`config.mk`:
```
export PLATFORM = asap7
export DESIGN_NAME = bcd_scan_driver
export DESIGN_NICKNAME = d
export VERILOG_FILES = /design/src/rtl/bcd_pkg.sv /design/src/rtl/bin2bcd_seq.sv /design/src/rtl/bcd_scan_driver.sv
export SDC_FILE = /design/constraint.sdc
export NUM_CORES = 1
export LEC_CHECK = 0
export ABC_CLOCK_PERIOD_IN_PS = 692
export BUFFER_PORTS_ARGS = -buffer_cell BUFx2_ASAP7_75t_R
export CELL_PAD_IN_SITES_DETAIL_PLACEMENT = 1
export CELL_PAD_IN_SITES_GLOBAL_PLACEMENT = 2
export CORE_UTILIZATION = 30
export CORNER = WC
export DETAILED_ROUTE_END_ITERATION = 6
export GPL_TIMING_DRIVEN = 0
export PLACE_DENSITY_LB_ADDON = 0.1
export SLEW_MARGIN = 20
export SYNTH_ARGS = -nofsm -noshare
export SYNTH_HDL_FRONTEND = slang
export SYNTH_SLANG_ARGS = --single-unit
```
`constraint.sdc`:
```
# times in ps, capacitances in fF
create_clock -name clk -period 692 [get_ports clk]
set_input_delay 103.8 -clock clk [delete_from_list [all_inputs] [get_ports clk]]
set_output_delay 103.8 -clock clk [all_outputs]
set_load 3 [all_outputs]
```
`src/rtl/bcd_pkg.sv`:
```
// Shared types and helpers for the BCD scan driver and its conversion engine.
package bcd_pkg;

  // Conversion sequencer states.
  typedef enum logic [1:0] {
    IDLE   = 2'd0,
    SHIFT  = 2'd1,
    FINISH = 2'd2
  } state_e;

  // Nibble value driven on digito for a blanked position.
  localparam logic [3:0] BCD_BLANK = 4'hF;

  // Width of the digit index; a single digit still needs one bit.
  function automatic int dig_idx_w(input int n);
    return (n > 1) ? $clog2(n) : 1;
  endfunction

endpackage

```
`src/rtl/bin2bcd_seq.sv`:
```
// Sequential double-dabble converter: one bit per clock, MSB first, with
// overflow detection and a display register that only changes on completion.
module bin2bcd_seq
  import bcd_pkg::*;
#(
  parameter int BIN_W   = 8,
  parameter int NUM_DIG = 3
) (
  input  logic                   clk,
  input  logic                   rst,
  input  logic                   start_i,
  input  logic [BIN_W-1:0]       bin_i,
  output logic                   busy_o,
  output logic                   done_o,
  output logic                   ovf_o,
  output logic [4*NUM_DIG-1:0]   bcd_o
);

  localparam int BCD_W = 4 * NUM_DIG;
  localparam int CNT_W = $clog2(BIN_W + 1);

  state_e             state_q, state_d;
  logic [CNT_W-1:0]   cnt_q, cnt_d;
  logic               ovf_flag_q, ovf_flag_d;
  logic               busy_q, busy_d;
  logic               done_q, done_d;
  logic               ovf_q, ovf_d;
  logic [BCD_W-1:0]   disp_q, disp_d;

  // Working registers carry data only and need no reset.
  logic [BIN_W-1:0]   sh_q, sh_d;
  logic [BCD_W-1:0]   work_q, work_d;
  logic [BCD_W-1:0]   adj;

  // Add 3 to every nibble that is 5 or more, ahead of the left shift.
  function automatic logic [BCD_W-1:0] dabble_adjust(input logic [BCD_W-1:0] v);
    logic [BCD_W-1:0] r;
    r = v;
    for (int i = 0; i < NUM_DIG; i++) begin
      if (v[4*i +: 4] >= 4'd5) r[4*i +: 4] = v[4*i +: 4] + 4'd3;
    end
    return r;
  endfunction

  // Next-state and output logic of the conversion sequencer.
  always_comb begin
    state_d    = state_q;
    cnt_d      = cnt_q;
    ovf_flag_d = ovf_flag_q;
    busy_d     = busy_q;
    done_d     = 1'b0;
    ovf_d      = ovf_q;
    disp_d     = disp_q;
    sh_d       = sh_q;
    work_d     = work_q;
    adj        = dabble_adjust(work_q);
    unique case (state_q)
      IDLE: begin
        // A request on the done cycle is refused as well as while busy.
        if (start_i && !done_q) begin
          sh_d       = bin_i;
          work_d     = '0;
          ovf_flag_d = 1'b0;
          cnt_d      = '0;
          busy_d     = 1'b1;
          state_d    = SHIFT;
        end
      end
      SHIFT: begin
        work_d     = {adj[BCD_W-2:0], sh_q[BIN_W-1]};
        sh_d       = {sh_q[BIN_W-2:0], 1'b0};
        ovf_flag_d = ovf_flag_q | adj[BCD_W-1];
        cnt_d      = cnt_q + CNT_W'(1);
        if (cnt_q == CNT_W'(BIN_W - 1)) state_d = FINISH;
      end
      FINISH: begin
        done_d  = 1'b1;
        busy_d  = 1'b0;
        ovf_d   = ovf_flag_q;
        disp_d  = ovf_flag_q ? {NUM_DIG{4'd9}} : work_q;
        state_d = IDLE;
      end
      default: state_d = IDLE;
    endcase
  end

  // Control and result registers; reset aborts any conversion in flight.
  always_ff @(posedge clk) begin
    if (rst) begin
      state_q    <= IDLE;
      cnt_q      <= '0;
      ovf_flag_q <= 1'b0;
      busy_q     <= 1'b0;
      done_q     <= 1'b0;
      ovf_q      <= 1'b0;
      disp_q     <= '0;
    end else begin
      state_q    <= state_d;
      cnt_q      <= cnt_d;
      ovf_flag_q <= ovf_flag_d;
      busy_q     <= busy_d;
      done_q     <= done_d;
      ovf_q      <= ovf_d;
      disp_q     <= disp_d;
    end
  end

  // Shift datapath registers.
  always_ff @(posedge clk) begin
    sh_q   <= sh_d;
    work_q <= work_d;
  end

  assign busy_o = busy_q;
  assign done_o = done_q;
  assign ovf_o  = ovf_q;
  assign bcd_o  = disp_q;

endmodule

```
`src/rtl/bcd_scan_driver.sv`:
```
// Binary-to-BCD display driver: converts on request and multiplexes the
// resulting digits onto an active-low anode scan with leading-zero blanking.
module bcd_scan_driver
  import bcd_pkg::*;
#(
  parameter int BIN_W    = 8,
  parameter int NUM_DIG  = 3,
  parameter int SCAN_DIV = 10000
) (
  input  logic                            clk,
  input  logic                            rst,
  input  logic [BIN_W-1:0]                bin,
  input  logic                            load,
  input  logic                            blank_en,
  output logic                            busy,
  output logic                            done,
  output logic                            ovf,
  output logic [3:0]                      digito,
  output logic [NUM_DIG-1:0]              anodo,
  output logic [dig_idx_w(NUM_DIG)-1:0]   dig_idx
);

  localparam int IDX_W = dig_idx_w(NUM_DIG);
  localparam int PRE_W = $clog2(SCAN_DIV);

  logic [4*NUM_DIG-1:0] disp;

  logic [PRE_W-1:0]   pre_q, pre_d;
  logic [IDX_W-1:0]   idx_q, idx_d;
  logic [3:0]         digito_q, digito_d;
  logic [NUM_DIG-1:0] anodo_q, anodo_d;
  logic [IDX_W-1:0]   msd;
  logic [3:0]         nib;
  logic               blank;

  bin2bcd_seq #(
    .BIN_W   (BIN_W),
    .NUM_DIG (NUM_DIG)
  ) u_conv (
    .clk     (clk),
    .rst     (rst),
    .start_i (load),
    .bin_i   (bin),
    .busy_o  (busy),
    .done_o  (done),
    .ovf_o   (ovf),
    .bcd_o   (disp)
  );

  // Free-running prescaler; each wrap steps to the next digit position.
  always_comb begin
    pre_d = pre_q + PRE_W'(1);
    idx_d = idx_q;
    if (pre_q == PRE_W'(SCAN_DIV - 1)) begin
      pre_d = '0;
      idx_d = (idx_q == IDX_W'(NUM_DIG - 1)) ? '0 : idx_q + IDX_W'(1);
    end
  end

  // Select the nibble for the upcoming position and decide whether to blank it.
  always_comb begin
    msd = '0;
    nib = 4'd0;
    for (int i = 1; i < NUM_DIG; i++) begin
      if (disp[4*i +: 4] != 4'd0) msd = IDX_W'(i);
    end
    for (int i = 0; i < NUM_DIG; i++) begin
      if (idx_d == IDX_W'(i)) nib = disp[4*i +: 4];
    end
    // Position 0 can never exceed msd, so a zero value still shows "0".
    blank    = blank_en && (idx_d > msd);
    digito_d = blank ? BCD_BLANK : nib;
    for (int i = 0; i < NUM_DIG; i++) begin
      anodo_d[i] = blank || (idx_d != IDX_W'(i));
    end
  end

  // Scan registers: index, digit and anode pattern move on the same edge.
  always_ff @(posedge clk) begin
    if (rst) begin
      pre_q    <= '0;
      idx_q    <= '0;
      digito_q <= 4'd0;
      anodo_q  <= {{(NUM_DIG-1){1'b1}}, 1'b0};
    end else begin
      pre_q    <= pre_d;
      idx_q    <= idx_d;
      digito_q <= digito_d;
      anodo_q  <= anodo_d;
    end
  end

  assign digito  = digito_q;
  assign anodo   = anodo_q;
  assign dig_idx = idx_q;

endmodule

```
# After elaboration in Yosys (flattened, before gate mapping)
# Index checks and enable logic that the tools add are counted.
# totals
register_bits	65
inputBits	12
output_inout_bits	12
word_cells	78
# classes
n_addsub	6
order_cmp	4
n_eq_ne	11
n_mux	26
bitwise	1
n_reduce_logical	17
# op_table
cell	n
$mux W4	8
$mux W12	2
$pmux W12 S2	1
$pmux W8 S2	1
$add A14 B1 Y14 const B	1
$eq A14 B14 Y1 const B	1
$add A4 B2 Y4 const B	3
$ge A4 B3 Y1 const B	3
$mux W2	5
$mux W8	1
$pmux W4 S2	1
$reduce_bool A4 Y1	2
$eq A2 B2 Y1 const B	3
$ne A2 B1 Y1 const B	3
$reduce_and A2 Y1	3
$reduce_bool A2 Y1	3
$add A4 B1 Y4 const B	1
$eq A2 B1 Y1 const B	2
$eq A4 B3 Y1 const B	1
$logic_not A2 Y1	2
$mux W1	4
$pmux W1 S2	2
$pmux W2 S2	1
$logic_or A1 B1 Y1	3
7 further kinds	8

# Depth between registers and ports, before layout
# Gate-level depths: netlist of the first run.
# logic_depth
ltp_word	8
mapped_depth	8
mapped_depth_nobuf	6

# By module
# A second synthesis of the first run with hierarchy kept.
# hier_totals
cells_unflattened	365
area_unflattened_um2	47.385
# by_module_without_submodules
mod	n_inst	cells_each	area_each_um2	seq_area_each_um2
bin2bcd_seq	1	218	28.868	12.247
bcd_scan_driver	1	147	18.517	6.707

# Worst setup path before layout of the first run
# OpenSTA, ideal clock, no wires.
# synth_timing
path_kind	flip-flop to flip-flop
start	register pre_q[0]
end	register pre_q[13]
setup_time_ps	27.9
arrival_time_ps	476.4
slack_ps	187.7
path_stages_with_launch	8
period_less_slack_ps	504.3
path_cell_list	DFFHQNx1 -> OR4x1 -> BUFx3 -> OR5x1 -> OR5x1 -> NOR2x1 -> XNOR2x1 -> AND2x4
# synth_between
elab_chain_cells	2
elab_cells_between_ends	3
classes_between	1 x add/sub; 1 x eq/ne; 1 x reduce/logical
# synth_lines
element	line	text
from (decl)	bcd_scan_driver.sv:28	logic [PRE_W-1:0] pre_q, pre_d;
from (signal assigned)	bcd_scan_driver.sv:86	pre_q <= pre_d;
branches (longest 2 deep; another with $add A14 B1 Y14)	--	
# Parallel ways; which one is timed is not known.
# A chain may end at the register's enable or synchronous reset.

# Worst setup path after layout of the first run
# Same ends and word-level chain as after synthesis.

==> flow_metrics.tcl, run 1 <==
set metrics [dict create \
    ys_types 28 \
    grt_pass1_vias 3001 \
    cts_root_buf "BUFx4" \
    setup.worst_path.start "pre_q[0]" \
    min_path_type "in2reg" \
    fin_crit_sh_pct 76.9 \
    area_growth_pct 12.1 \
    drt-vias-per-instance 6.54 \
    slowest_delay_ps 106 \
    yosys_warnings 1 \
    powerDensity_mw_per_mm2 3190 \
    critPathSlowestCell "DFFHQNx1" \
    synth-seq-cells 65 \
    report.power.total_uw 168 \
    wl_m3_um 469 \
    vias 3159 \
    drtAntennaViolNets 0 \
    die_width_um 14.5 \
    synth_simple_gate_area_share_pct 24.4 \
    diodes 0 \
    worstMarginPinSlew_ps 135 \
    start_kind "flip-flop" \
    final_cell_mix "DFFHQNx1, BUFx2, AND3x1, INVx1, NAND2x1" \
    instances_no_fill 483 \
    clk_latency_ps 91 \
    critical_path_buf_inv_count 1 \
    cts.sinks 65 \
    first_iter_violations 49 \
    avgSynthCellArea_um2 0.132 \
    ir_drop_mv 0.711 \
    m2_length_um 450 \
    synth_fp_nets 367 \
    post_drt_wl_per_cell_um 2.04 \
    fin_nets 400 \
    htreeDepth 3 \
    cp_data_arrival_time_ps 604 \
    worstSetupPathType "reg2reg" \
    gp_congestion 0.520 \
    period_needed_ps 532 \
    r2r_setup_slack_ps 160 \
    synth_compound_area_share_pct 25.0 \
    wl_um 985 \
    drc_errors 0 \
    hold_violations 0 \
    worstPathCellList "OR4x1, BUFx3, OR5x1, OR5x1, NOR2x1, XNOR2x1, AND2x4" \
    ys_seq_area_share_pct 40.3 \
    tritoncts "built" \
    die_h_um 14.5 \
    crit_family "simple AND/OR/NAND/NOR gates" \
    crit_required_ps 764 \
    die_area_um2 211 \
    cts-buffers-inserted 9 \
    slew_headroom_pct 57.8 \
    coreArea_um2 155 \
    postCtsSetupRepairBufs 0 \
    crit_top_cell "OR5x1" \
    crit_fanout 8 \
    cp-endpoint "pre_q[13]" \
    initial_core_util_pct 30.3 \
    path_depth 7 \
    synth_cells 355 \
    synthesis.area_um2 47.0 \
    r2r_cells 7 \
    grt_max_degree 11 \
    cap_violations 0 \
    synth_fa_ha_area_share_pct 0 \
    cp-end-kind "flip-flop" \
    slew_viol_final 0 \
    layout-drive-gt1-share_pct 30.7 \
    nFillCells 897 \
    setup_viol 0 \
    synth_comb_area_leader "compound AO/OA/AOI/OAI gates" \
    dp_cells 469 \
    clock_path_buffers 2 \
    r2r-end "pre_q[13]" \
    rows 46 \
    final_common_cell "DFFHQNx1" \
    dp_hpwl_um 731 \
    outcome "completed" \
    max_clock_freq_ghz 1.88 \
    r2r_start "pre_q[0]" \
    finalSetupTns_ps 0 \
    wl_m4_um 36 \
    ctsResizeCount 0 \
    grt_setup_unrepaired "false" \
    grt-ovfl-total 0 \
    synthXorXnorAreaFrac_pct 2.42 \
    grt_pass1_wl_mm 1.56 \
    dr.pass1.iters 2 \
    portBuffers 22 \
    ioPinCount 24 \
    grt_use_total_pct 6.01 \
    hold_buffers 0 \
    path_clk_slew_ps 31 \
    fin_skew_ps 6.29 \
    leakagePower_nw 668 \
]
[where the power goes]
group	switching (mW)	internal (mW)
logic	0.00864	0.00761
clock network	0.0294	0.0273
registers	0.00297	0.0916
[flip-flops by register name, summed over array words and instances (netlist names), 2 cells and up]
| signal | cells |
|---|---|
| u_conv.bcd_o | 12 |
| pre_q | 14 |
| u_conv.cnt_q | 4 |
| anodo | 3 |
| dig_idx | 2 |
| digito | 4 |
| u_conv.sh_q | 8 |
| u_conv.work_q | 12 |
| u_conv.state_q | 2 |
[per-layer routing]
| metal | GRT usage [%] | vias to the layer above | share of wire (%) |
|---|---|---|---|
| M2 | 13.7 | 1756 | 46 |
| M4 | 1.51 | 21 | 3.7 |
| M6 | 0 | 0 | 0 |
| M3 | 11.5 | 74 | 48 |
| M1 | - | 1308 | - |
| M5 | 2.54 | 0 | 2.8 |
| M7 | 0 | - | 0 |
[worst register-to-register path: cells and delay by family (launching register included)]
kind	cells	stage delay, ps
AND/OR/NAND/NOR	5	328
flip-flops	1	106
buffers and inverters	1	42
XOR/XNOR	1	38
[through the flow]
| step | cell area [um2] | hold WS, ps | setup slack [ps] | utilization [%] |
|---|---|---|---|---|
| global route | 52.7 | 48.1 | 145 | 34.0 |
| floorplan | 47.0 | 74.2 | 188 | - |
| CTS | 52.7 | 50.7 | 160 | 34.0 |
| detailed placement | 51.3 | 76.8 | 160 | 33.1 |
| global placement | 51.3 | 75.9 | 162 | 33.1 |
| finish | 52.7 | 56.6 | 160 | 34.0 |
[cell families after synthesis]
logic type | count (synthesis)
simple gates | 126
compound gates | 94
flops | 65
buf+inv | 63
xor+xnor | 7
[how the worst min path moves through the flow]
stage	from	end	slack, ps	cells after the start
after floorplan	u_conv.sh_q[1]	u_conv.sh_q[1]	74	1
after global placement	u_conv.sh_q[6]	u_conv.sh_q[6]	76	1
after detailed placement	u_conv.sh_q[1]	u_conv.sh_q[1]	77	1
after CTS	blank_en	anodo[2]	51	2
after global routing	blank_en	anodo[2]	48	2
final	blank_en	anodo[2]	57	2
[synth_stat cells (all sizes together)]
library cell	instances	area, um2
INV	33	1.44
XOR2	2	0.321
OAI21	6	0.700
AND3	39	3.41
OA31	4	0.875
AND2	12	1.11
XNOR2	5	0.816
NOR3	1	0.160
NAND2	29	2.54
AND4	7	0.714
OR2	5	0.437
AOI21	12	1.40
AO21	16	1.40
AO32	4	0.467
OA211	14	1.63
OR5	4	0.467
NOR2	9	0.787
BUF	30	2.20
AOI211	11	1.92
AO221	1	0.146
OA21	13	1.33
DFFHQN	65	19.0
OAI22	13	1.90
OR3	12	1.05
OR4	8	0.816
[layout make-up]
| type | instances | area [um2] | area share (%) |
|---|---|---|---|
| timing repair buffer | 22 | 1.60 | 3.04 |
| sequential | 65 | 19.0 | 36.0 |
| inverter | 33 | 1.44 | 2.74 |
| tap | 92 | 2.68 | 5.09 |
| multi-input combinational | 227 | 24.4 | 46.3 |
| buffer | 30 | 2.20 | 4.18 |
| clock buffer | 14 | 1.41 | 2.68 |
Note: power is estimated with default switching activity, not from simulation.
==> inputs of run 2 (changes only) <==
ABC_CLOCK_PERIOD_IN_PS = 540   (was 692)
clock period = 540 ps   (was 692 ps; I/O delays follow)
==> run 2 against run 1 <==
Routed wire length is 0.20% higher. Utilization is 0.19 points higher. Non-clock buffer count is 4 higher. Highest routed layer unchanged. Sequential cell count stayed put. Register-to-register slack worse by 140 ps. Clock power is 28% higher. First-iteration DRC count stayed put. Sequential power is 28% higher. Largest power group unchanged. Combinational power is 32% higher.
==> flow_metrics.tcl, run 2 (synthesized netlist as in run 1, its figures left out) <==
set metrics [dict create \
    powerDensity_mw_per_mm2 4080 \
    drt-vias-per-instance 6.51 \
    slew_viol_final 0 \
    outcome "completed" \
    postCtsSetupRepairBufs 0 \
    m2_length_um 453 \
    fin_crit_sh_pct 97.0 \
    hold_buffers 0 \
    clk_latency_ps 91 \
    final_cell_mix "DFFHQNx1, BUFx2, AND3x1, INVx1, NAND2x1" \
    period_needed_ps 524 \
    cap_violations 0 \
    post_drt_wl_per_cell_um 2.03 \
    grt_pass1_wl_mm 1.56 \
    rows 46 \
    area_growth_pct 12.8 \
    max_clock_freq_ghz 1.91 \
    coreArea_um2 155 \
    hold_violations 0 \
    largest_register "pre_q" \
    tritoncts "built" \
    hold_ws_ps 34.5 \
    htreeDepth 3 \
    wl_m3_um 469 \
    initial_core_util_pct 30.3 \
    grt_use_total_pct 6.01 \
    cts_root_buf "BUFx4" \
    finalSetupTns_ps 0 \
    first_iter_violations 49 \
    worstSetupPathType "reg2reg" \
    gp_congestion 0.520 \
    crit_fanout 8 \
    leakagePower_nw 672 \
    grt_setup_unrepaired "false" \
    drtAntennaViolNets 0 \
    grt_max_degree 11 \
    final_common_cell "DFFHQNx1" \
    crit_required_ps 612 \
    grt-ovfl-total 0 \
    worstMarginPinSlew_ps 135 \
    fin_nets 404 \
    die_h_um 14.5 \
    drc_errors 0 \
    dr.pass1.iters 2 \
    cts-buffers-inserted 9 \
    wl_m4_um 35 \
    start_kind "flip-flop" \
    diodes 0 \
    path_clk_slew_ps 31 \
    cp-end-kind "flip-flop" \
    grt_pass1_vias 3001 \
    clock_path_buffers 2 \
    cts.sinks 65 \
    layout-drive-gt1-share_pct 31.4 \
    fin_skew_ps 6.29 \
    largest_register_ffs 14 \
    die_width_um 14.5 \
    cp_data_arrival_time_ps 596 \
    die_area_um2 211 \
    slew_headroom_pct 57.8 \
    setup_viol 0 \
    dp_hpwl_um 731 \
    portBuffers 22 \
    wl_um 987 \
    min_path_type "in2reg" \
    vias 3170 \
    ioPinCount 24 \
    ctsResizeCount 0 \
    ir_drop_mv 0.911 \
]
run 2: metal layers:
layer | part of all wire (%) | track usage [%]
M7 | 0 | 0
M6 | 0 | 0
M5 | 2.8 | 2.54
M4 | 3.5 | 1.51
M3 | 48 | 11.5
M2 | 46 | 13.7
run 2: final cells by class:
class	instances	area, um2
buffer	30	2.20
clock buffer	14	1.41
fill	897	102
inverter	33	1.44
multi-input combinational	227	24.4
sequential	65	19.0
tap	92	2.68
timing repair buffer	26	1.90
run 2: power breakdown:
group          switching [mW]  internal [mW]
combinational          0.0114         0.0102
clock                  0.0377         0.0350
sequential            0.00366          0.117
total                  0.0527          0.163
run 2: worst paths after layout:
kind | startpoint | endpoint | slack [ps] | cells after the start
worst max-delay path | pre_q[0] | pre_q[13] | 16 | 7
worst min-delay path | blank_en | anodo[2] | 35 | 2
worst max register to register | pre_q[0] | pre_q[13] | 16 | 7
worst min register to register | u_conv.sh_q[3] | u_conv.sh_q[3] | 78 | 1
run 2: per-stage QoR:
stage,power [mW],util (%),cells,worst slack (ps),instance area [um2]
after floorplan,0.143,-,355,35.7,47.0
after global placement,0.147,33.1,469,9.89,51.3
after detailed placement,0.147,33.1,469,8.42,51.3
after CTS,0.219,34.0,483,7.57,52.7
after global routing,0.224,34.2,487,0.998,53.0
final,0.216,34.2,487,16.1,53.0
run 2: worst max-delay path, cell delays in order (launching register included):
cell and delay [ps]:
DFFHQNx1 101, OR4x1 62, BUFx3 41, OR5x1 100, OR5x1 96, NOR2x1 33
XNOR2x1 38, AND2x4 32
